==> src/rtl/hack_pkg.sv <==
// Shared definitions for the HACK ALU: comp-field bit positions, canonical
// comp codes and the control-field type.
package hack_pkg;

  typedef logic [5:0] alu_ctl_t;

  localparam int CTL_ZX = 5;
  localparam int CTL_NX = 4;
  localparam int CTL_ZY = 3;
  localparam int CTL_NY = 2;
  localparam int CTL_F  = 1;
  localparam int CTL_NO = 0;

  localparam alu_ctl_t COMP_ZERO    = 6'h2A;
  localparam alu_ctl_t COMP_ONE     = 6'h3F;
  localparam alu_ctl_t COMP_NEG1    = 6'h3A;
  localparam alu_ctl_t COMP_X       = 6'h0C;
  localparam alu_ctl_t COMP_Y       = 6'h30;
  localparam alu_ctl_t COMP_NOT_X   = 6'h0D;
  localparam alu_ctl_t COMP_NOT_Y   = 6'h31;
  localparam alu_ctl_t COMP_NEG_X   = 6'h0F;
  localparam alu_ctl_t COMP_NEG_Y   = 6'h33;
  localparam alu_ctl_t COMP_X_INC   = 6'h1F;
  localparam alu_ctl_t COMP_Y_INC   = 6'h37;
  localparam alu_ctl_t COMP_X_DEC   = 6'h0E;
  localparam alu_ctl_t COMP_Y_DEC   = 6'h32;
  localparam alu_ctl_t COMP_X_ADD_Y = 6'h02;
  localparam alu_ctl_t COMP_X_SUB_Y = 6'h13;
  localparam alu_ctl_t COMP_Y_SUB_X = 6'h07;
  localparam alu_ctl_t COMP_X_AND_Y = 6'h00;
  localparam alu_ctl_t COMP_X_OR_Y  = 6'h15;

endpackage

==> src/rtl/hack_alu_core.sv <==
// Combinational HACK ALU: zero/negate each operand, add or AND, optionally
// negate the result, and derive the zero/negative flags from that result.
module hack_alu_core
  import hack_pkg::*;
#(
  parameter int WIDTH = 16
) (
  input  logic [WIDTH-1:0] x,
  input  logic [WIDTH-1:0] y,
  input  alu_ctl_t         ctl,
  output logic [WIDTH-1:0] o,
  output logic             zr,
  output logic             ng
);

  logic [WIDTH-1:0] xa, xb, ya, yb, r;

  always_comb begin
    xa = ctl[CTL_ZX] ? '0 : x;
    xb = ctl[CTL_NX] ? ~xa : xa;
    ya = ctl[CTL_ZY] ? '0 : y;
    yb = ctl[CTL_NY] ? ~ya : ya;
    // Carry out of the adder is intentionally dropped (modulo 2^WIDTH).
    r  = ctl[CTL_F] ? (xb + yb) : (xb & yb);
    o  = ctl[CTL_NO] ? ~r : r;
    zr = (o == '0);
    ng = o[WIDTH-1];
  end

endmodule

==> src/rtl/hack_alu.sv <==
// HACK ALU with one registered output stage. Handshake: in_valid=1 at a rising
// edge captures the result; out_valid marks the cycle it is presented, no backpressure.
module hack_alu
  import hack_pkg::*;
#(
  parameter int WIDTH = 16
) (
  input  logic             clk,
  input  logic             rst_n,
  input  logic             in_valid,
  input  logic [WIDTH-1:0] x,
  input  logic [WIDTH-1:0] y,
  input  logic [5:0]       ctl,
  output logic [WIDTH-1:0] out,
  output logic             zr,
  output logic             ng,
  output logic             out_valid
);

  logic [WIDTH-1:0] core_o;
  logic             core_zr, core_ng;

  logic [WIDTH-1:0] out_q, out_d;
  logic             zr_q, zr_d;
  logic             ng_q, ng_d;
  logic             out_valid_q, out_valid_d;

  hack_alu_core #(.WIDTH(WIDTH)) u_core (
    .x   (x),
    .y   (y),
    .ctl (ctl),
    .o   (core_o),
    .zr  (core_zr),
    .ng  (core_ng)
  );

  // Flags are registered alongside out from the same core result, so they never disagree.
  always_comb begin
    out_d       = out_q;
    zr_d        = zr_q;
    ng_d        = ng_q;
    out_valid_d = in_valid;
    if (in_valid) begin
      out_d = core_o;
      zr_d  = core_zr;
      ng_d  = core_ng;
    end
  end

  always_ff @(posedge clk or negedge rst_n) begin
    if (!rst_n) begin
      out_q       <= '0;
      zr_q        <= 1'b1;
      ng_q        <= 1'b0;
      out_valid_q <= 1'b0;
    end else begin
      out_q       <= out_d;
      zr_q        <= zr_d;
      ng_q        <= ng_d;
      out_valid_q <= out_valid_d;
    end
  end

  assign out       = out_q;
  assign zr        = zr_q;
  assign ng        = ng_q;
  assign out_valid = out_valid_q;

endmodule

==> config.mk <==
export PLATFORM = ihp-sg13g2
export DESIGN_NAME = hack_alu
export DESIGN_NICKNAME = d
export VERILOG_FILES = /design/src/rtl/hack_pkg.sv /design/src/rtl/hack_alu_core.sv /design/src/rtl/hack_alu.sv
export SDC_FILE = /design/constraint.sdc
export NUM_CORES = 1
export LEC_CHECK = 0
export BUFFER_PORTS_ARGS = -buffer_cell sg13g2_buf_2
export CELL_PAD_IN_SITES_DETAIL_PLACEMENT = 1
export CELL_PAD_IN_SITES_GLOBAL_PLACEMENT = 1
export CORE_ASPECT_RATIO = 2
export CORE_MARGIN = 20
export CORE_UTILIZATION = 35
export DETAILED_ROUTE_END_ITERATION = 8
export GPL_TIMING_DRIVEN = 0
export PLACE_DENSITY_LB_ADDON = 0.3
export SYNTH_ARGS = -nofsm -noshare
export SYNTH_HDL_FRONTEND = slang
export SYNTH_SLANG_ARGS = --single-unit
==> constraint.sdc <==
create_clock -name clk -period 2.3 [get_ports clk]
set_input_delay 0.46 -clock clk [delete_from_list [all_inputs] [get_ports clk]]
set_output_delay 0.46 -clock clk [all_outputs]
set_load 0.05 [all_outputs]
==> results of run 1 <==
==> tightest hold or removal path: cells and delay by family, from the launching register on <==
kind               cells  cell delay, ns
and+or+nand+nor        1            0.04
AOI/OAI and AO/OA      1            0.04
DFF                    1            0.17
==> flip-flops by register name, summed over array words and instances, names as in the netlist <==
register   flops
out_valid      1
out           16
zr             1
==> cell usage in the layout (no fill, tap or decap), drive strengths merged <==
cell	instances
buf	153
xnor2	53
o21ai	41
nor2	32
nor2b	31
nand2	28
dfrbpq	18
a21oi	18
inv	15
xor2	13
and2	10
nor3	10
a221oi	9
or2	9
nor4	9
nand2b	8
nand3	8
or3	7
mux2	7
a22oi	5
nand3b	4
or4	3
and3	2
a21o	2
and4	1
nand4	1
==> final timing paths <==
check / from / end / slack, ns / cells past startpoint
setup / recovery: ctl[5] / zr / -0.17 / 18
hold / removal: out[10] / out[10] / 0.29 / 2
setup reg to reg: out[8] / out[8] / 1.88 / 2
hold reg to reg: out[10] / out[10] / 0.29 / 2
max in group asynchronous: rst_n / out[8] / 1.35 / 3
min in group asynchronous: rst_n / out[9] / 0.66 / 2
==> per-stage QoR <==
step	utilization, %	TNS [ns]	area, sq um
detailed placement	41.5	-3.61	5160
finish	48.5	-0.239	6030
CTS	45.6	-0.0326	5670
global route	48.5	-0.669	6030
global placement	40.5	-0.775	5030
floorplan	-	0	4540
==> cell usage after synthesis (all sizes together) (10+ instances only) <==
cell | instances | area, sq um
nor3 | 10 | 105
o21ai | 41 | 372
nand2 | 28 | 203
nor2 | 32 | 232
buf | 19 | 243
and2 | 10 | 90.7
dfrbpq | 18 | 882
nor2b | 31 | 288
inv | 13 | 70.8
xnor2 | 53 | 769
a21oi | 18 | 163
xor2 | 13 | 189
==> kinds of logic after synthesis <==
family,Yosys count
compound gates,75
xor+xnor,66
buf+inv,32
flops,18
mux,7
simple gates,163
==> final cells by class <==
cell class / count / area [sq um] / share of cell area, %
repair buffers: 130 / 1220 / 20.2
flip-flops and latches: 18 / 882 / 14.6
clock inverters: 2 / 10.9 / 0.181
plain buffers: 18 / 269 / 4.45
clock buffers: 5 / 118 / 1.96
multi-input cells: 311 / 3460 / 57.4
inverters: 13 / 70.8 / 1.17
==> power groups by stage <==
stage / clock, mW / combinational [mW] / sequential [mW]
after floorplan: 0 / 0.392 / 0.658
after global placement: 0 / 0.668 / 0.539
after detailed placement: 0 / 0.692 / 0.540
after CTS: 0.249 / 0.745 / 0.539
after global routing: 0.259 / 0.870 / 0.544
final: 0.245 / 0.803 / 0.536
==> layer usage <==
metal   track usage, %  vias up  share of wire (%)
Metal2            18.5     1277                 63
Metal1               -     1518                  -
Metal5               0        -                  0
Metal3            8.16       35                 35
Metal4           0.138        0                1.9
==> repair_timing <==
| item | 4_1_cts | 5_1_grt |
|---|---|---|
| setup buffers | 28 | 30 |
| endpoints found under the setup margin | 10 | 5 |
| resized for setup | 38 | 13 |
| pin swaps | 23 | 33 |
==> flow_metrics.py, run 1 <==
metrics = {
    "run_status": {
        "status": "finished, violations left",
        "violations": "negative setup slack",
    },
    "power_and_ir_drop": {
        "p_sw_share_pct": 36.1,
        "p_seq_share_pct": 33.9,
        "ir_drop_v": 0.00236,
        "p_leak_nw": 385,
        "clkPwrFrac_pct": 15.4,
        "pwr-share-comb_pct": 50.7,
        "internal-power_mw": 1.01,
        "netSwitchingPower_mw": 0.571,
        "finalPower_mw": 1.58,
        "powerDensity_nw_per_um2": 263,
    },
    "synth": {
        "syn_avg_cell_area_sq_um": 12.6,
        "yosys.area_share.simple_pct": 33.3,
        "yosysWarnings": 1,
        "synth_comb_area_leader": "simple AND/OR/NAND/NOR gates",
        "synthXorXnorAreaFrac_pct": 21.1,
        "ys.flop_type": "dfrbpq_1",
        "yosysSeqAreaShare_pct": 19.4,
        "yosys_register_bits": 18,
        "syn_inst": 361,
        "netlist_area_sq_um": 4540,
        "syn_nets": 402,
        "synth_cell_types": 33,
        "synth_compound_area_share_pct": 16.4,
        "synthMuxAreaShare_pct": 2.80,
    },
    "route": {
        "via_per_inst": 5.69,
        "drc": 0,
        "wl_per_cell_um": 23.9,
        "dr.pass1.iters": 4,
        "postRouteAntennaNets": 0,
        "vias": 2830,
        "drt_iter0_drc": 99,
        "route.metal4.wl_um": 220,
        "wl_metal3_mm": 4.13,
        "wl_mm": 11.9,
        "wl_metal2_mm": 7.53,
    },
    "global_route": {
        "grt_pass1_wl_mm": 17.6,
        "track_usage_pct": 6.38,
        "grt-ovfl-total": 0,
        "antenna_found_initial": 0,
        "grt_pass1_vias": 2844,
        "grt_max_degree": 9,
    },
    "sta": {
        "fin_crit_ns": 2.47,
        "worst_slack_ns": -0.167,
        "final-hold-violation-count": 0,
        "drv_fanout": 0,
        "worstMarginPinSlew_ns": 0.280,
        "clock_skew_ns": 0,
        "rsz0062_at_grt": "true",
        "fin_hold_ws_ns": 0.285,
        "drv_slew": 0,
        "slew_headroom_pct": 88.8,
        "fin_crit_sh_pct": 107,
        "fmax_mhz": 405,
        "setup_violations": 2,
    },
    "die": {
        "die_w_um": 121,
        "initial_core_util_pct": 36.5,
        "die_h_um": 201,
        "die_area_sq_um": 24200,
        "io_pins": 60,
        "core_area_sq_um": 12400,
        "taps": 0,
        "num_rows": 41,
    },
    "finish": {
        "n_fill_cell": 947,
        "drive_above_1_share_pct": 23.3,
        "n_antenna_cell": 0,
        "fin_cells": 497,
        "syn_to_final_growth_pct": 32.9,
        "fin_nets": 538,
    },
    "clock_network": {
        "cts_buffer_depth": 2,
        "postCtsHoldBufs": 0,
        "clk_latency_ns": 0.14,
        "cts_sinks": 18,
        "clkTransAtPathRegs_ns": 0.03,
        "cts_max_level": 2,
        "cts_tree": "done",
        "cts_buffers": 5,
        "root_buffer": "buf_8",
    },
    "critical_path": {
        "worstPathRequired_ns": 2.31,
        "critPathKind": "primary input to register",
        "cp_num_buf_inv": 6,
        "critPathMaxStageDelay_ns": 0.19,
        "cp_common_cell": "buf_16",
        "cpMaxStageDelayCell": "o21ai_1",
        "arrival_ns": 2.48,
        "crit_chain": "buf_16 > buf_16 > buf_16 > nor2b_2 > xnor2_1 > buf_1 > a22oi_1 > o21ai_1 > nor3_2 > buf_8 > buf_4 > nor3_1 > nor2_1 > a221oi_1 > xor2_1 > nand4_1 > nor4_2 > a22oi_1",
        "cp-end-kind": "register",
        "startpoint_type": "primary input",
        "cp_max_fo": 8,
        "cp_top_family": "simple AND/OR/NAND/NOR gates",
    },
    "placement": {
        "pre_cts_slack_ns": -0.626,
        "dp.cells": 433,
        "port_buffers": 54,
        "dp_hpwl_mm": 9.12,
        "gp_congestion": 0.507,
    },
    "job": {
        "cap_violations": 0,
    },
    "worst_hold_path": {
        "hold_class": "register to register",
    },
}
Note: power is estimated with default switching activity, not from simulation.
==> run 2: changes to the inputs <==
--- a/config.mk
+++ b/config.mk
@@ -14,6 +14,7 @@
 export DETAILED_ROUTE_END_ITERATION = 8
 export GPL_TIMING_DRIVEN = 0
 export PLACE_DENSITY_LB_ADDON = 0.3
+export SETUP_SLACK_MARGIN = 0.5
 export SYNTH_ARGS = -nofsm -noshare
 export SYNTH_HDL_FRONTEND = slang
 export SYNTH_SLANG_ARGS = --single-unit
==> constraint.sdc (replaced) <==
create_clock -name clk -period 2.3 [get_ports clk]
set_input_delay 0.46 -clock clk [delete_from_list [all_inputs] [get_ports clk]]
set_output_delay 0.46 -clock clk [all_outputs]
set_load 0.01 [all_outputs]
==> flow_metrics.py, run 2 (synthesized netlist as in run 1, its figures left out) <==
metrics = {
    "worst_hold_path": {
        "hold_class": "register to register",
    },
    "sta": {
        "final-hold-violation-count": 0,
        "setup_violations": 4,
        "fin_crit_sh_pct": 105,
        "clock_skew_ns": 0,
        "worst_slack_ns": -0.106,
        "fin_crit_ns": 2.41,
        "fmax_mhz": 416,
        "slew_headroom_pct": 88.3,
        "rsz0062_at_grt": "true",
        "drv_fanout": 0,
        "drv_slew": 0,
        "worstMarginPinSlew_ns": 0.292,
    },
    "power_and_ir_drop": {
        "p_leak_nw": 343,
        "netSwitchingPower_mw": 0.520,
        "p_seq_share_pct": 33.8,
        "pwr-share-comb_pct": 50.7,
        "ir_drop_v": 0.00137,
        "internal-power_mw": 1.07,
        "powerDensity_nw_per_um2": 238,
        "p_sw_share_pct": 32.7,
        "clkPwrFrac_pct": 15.5,
    },
    "placement": {
        "dp_hpwl_mm": 9.19,
        "gp_congestion": 0.503,
        "placed_cell_area_sq_um": 5220,
        "pre_cts_slack_ns": -0.671,
        "port_buffers": 54,
    },
    "route": {
        "wl_per_cell_um": 27.2,
        "postRouteAntennaNets": 0,
        "drt_iter0_drc": 306,
        "via_per_inst": 5.95,
        "drc": 0,
        "wl_mm": 15.0,
        "dr.pass1.iters": 4,
        "vias": 3278,
    },
    "clock_network": {
        "clkTransAtPathRegs_ns": 0.02,
        "clk_latency_ns": 0.14,
        "postCtsHoldBufs": 0,
        "cts_max_level": 2,
        "root_buffer": "buf_8",
        "cts_buffers": 5,
        "cts_sinks": 18,
        "cts_tree": "done",
        "cts_buffer_depth": 2,
    },
    "critical_path": {
        "worstPathRequired_ns": 2.31,
        "arrival_ns": 2.42,
        "cp_num_buf_inv": 5,
        "cp_max_fo": 7,
        "critPathMaxStageDelay_ns": 0.21,
        "cp_top_family": "simple AND/OR/NAND/NOR gates",
        "cp-end-kind": "register",
        "cpMaxStageDelayCell": "nor4_2",
        "critPathKind": "primary input to register",
        "crit_chain": "buf_16 > buf_16 > buf_16 > nor2b_1 > xnor2_1 > a22oi_1 > o21ai_1 > nor3_2 > buf_8 > buf_4 > nor4_2 > nor4_2 > o21ai_1 > xnor2_1 > nand3_1 > nor4_2 > a22oi_1",
        "startpoint_type": "primary input",
    },
    "global_route": {
        "antenna_found_initial": 0,
        "grt-ovfl-total": 0,
        "grt_max_degree": 9,
        "grt_pass1_vias": 3120,
        "grt_pass1_wl_mm": 21.0,
        "track_usage_pct": 7.76,
    },
    "job": {
        "cap_violations": 0,
    },
    "finish": {
        "n_fill_cell": 942,
        "mostFrequentLayoutCells": "buf_1 (116), buf_2 (64), xnor2_1 (53), o21ai_1 (41)",
        "seqCellArea_sq_um": 882,
        "drive_above_1_share_pct": 24.1,
        "syn_to_final_growth_pct": 47.1,
        "fin_nets": 592,
        "postLayoutCellArea_sq_um": 6680,
        "largest_reg_flops": 16,
        "multi_input_area_sq_um": 3530,
        "utilization_pct": 53.7,
        "layout_commonest_cell": "buf_1",
        "n_antenna_cell": 0,
    },
    "die": {
        "die_area_sq_um": 24200,
        "die_h_um": 201,
        "taps": 0,
        "initial_core_util_pct": 36.5,
        "die_w_um": 121,
        "num_rows": 41,
        "core_area_sq_um": 12400,
        "io_pins": 60,
    },
    "run_status": {
        "violations": "negative setup slack",
        "status": "finished, violations left",
    },
}
-- run 2: layer usage --
metal   wire length (um)  GRT usage [%]  vias up
Metal1                 -              -     1627
Metal2              9150           23.7     1532
Metal3              4890           9.15      119
Metal4               940              0        0
Metal5                 0              0        -
-- run 2: tightest hold or removal path, delay by kind of cell (launching register included) --
family | cells | cell delay (ns)
AOI/OAI and AO/OA | 1 | 0.04
DFF | 1 | 0.17
and+or+nand+nor | 1 | 0.04
-- run 2: layout make-up --
type / count / share of cell area, %
Clock buffer: 5 / 1.77
Clock inverter: 2 / 0.163
Multi-Input combinational cell: 311 / 52.9
Timing Repair Buffer: 183 / 25.5
Inverter: 13 / 1.06
Sequential cell: 18 / 13.2
Buffer: 19 / 5.35
-- run 2: what timing repair did --
item	4_1_cts	5_1_grt
setup endpoints to repair	14	14
setup buffers	89	22
endpoints found under the hold margin	0	0
pin swaps	54	32
resized for setup	58	22
-- run 2: power by group through the flow --
stage	combinational, mW	clock, mW	sequential, mW
6_report	0.805	0.247	0.536
5_1_grt	0.874	0.259	0.544
4_1_cts	0.713	0.250	0.539
3_5_place_dp	0.586	0	0.541
3_3_place_gp	0.563	0	0.539
2_1_floorplan	0.394	0	0.552
-- run 2: path summary, 6_finish.rpt --
check,from,to,slack (ns),depth (start not counted)
min,out[10],out[10],0.28,2
min reg2reg,out[10],out[10],0.28,2
max in group asynchronous,rst_n,out[12],1.36,3
max reg2reg,out[8],out[8],1.88,2
min in group asynchronous,rst_n,out_valid,0.66,2
max,ctl[5],zr,-0.11,17
-- run 2: stage by stage --
stage          hold slack, ns  power [mW]  instances  TNS [ns]
6_report                0.280        1.59        551    -0.240
5_1_grt                 0.307        1.68        551    -0.888
2_1_floorplan           0.288       0.946        361         0
4_1_cts                 0.285        1.50        529         0
3_3_place_gp            0.274        1.10        415    -0.668
3_5_place_dp            0.278        1.13        433     -3.46
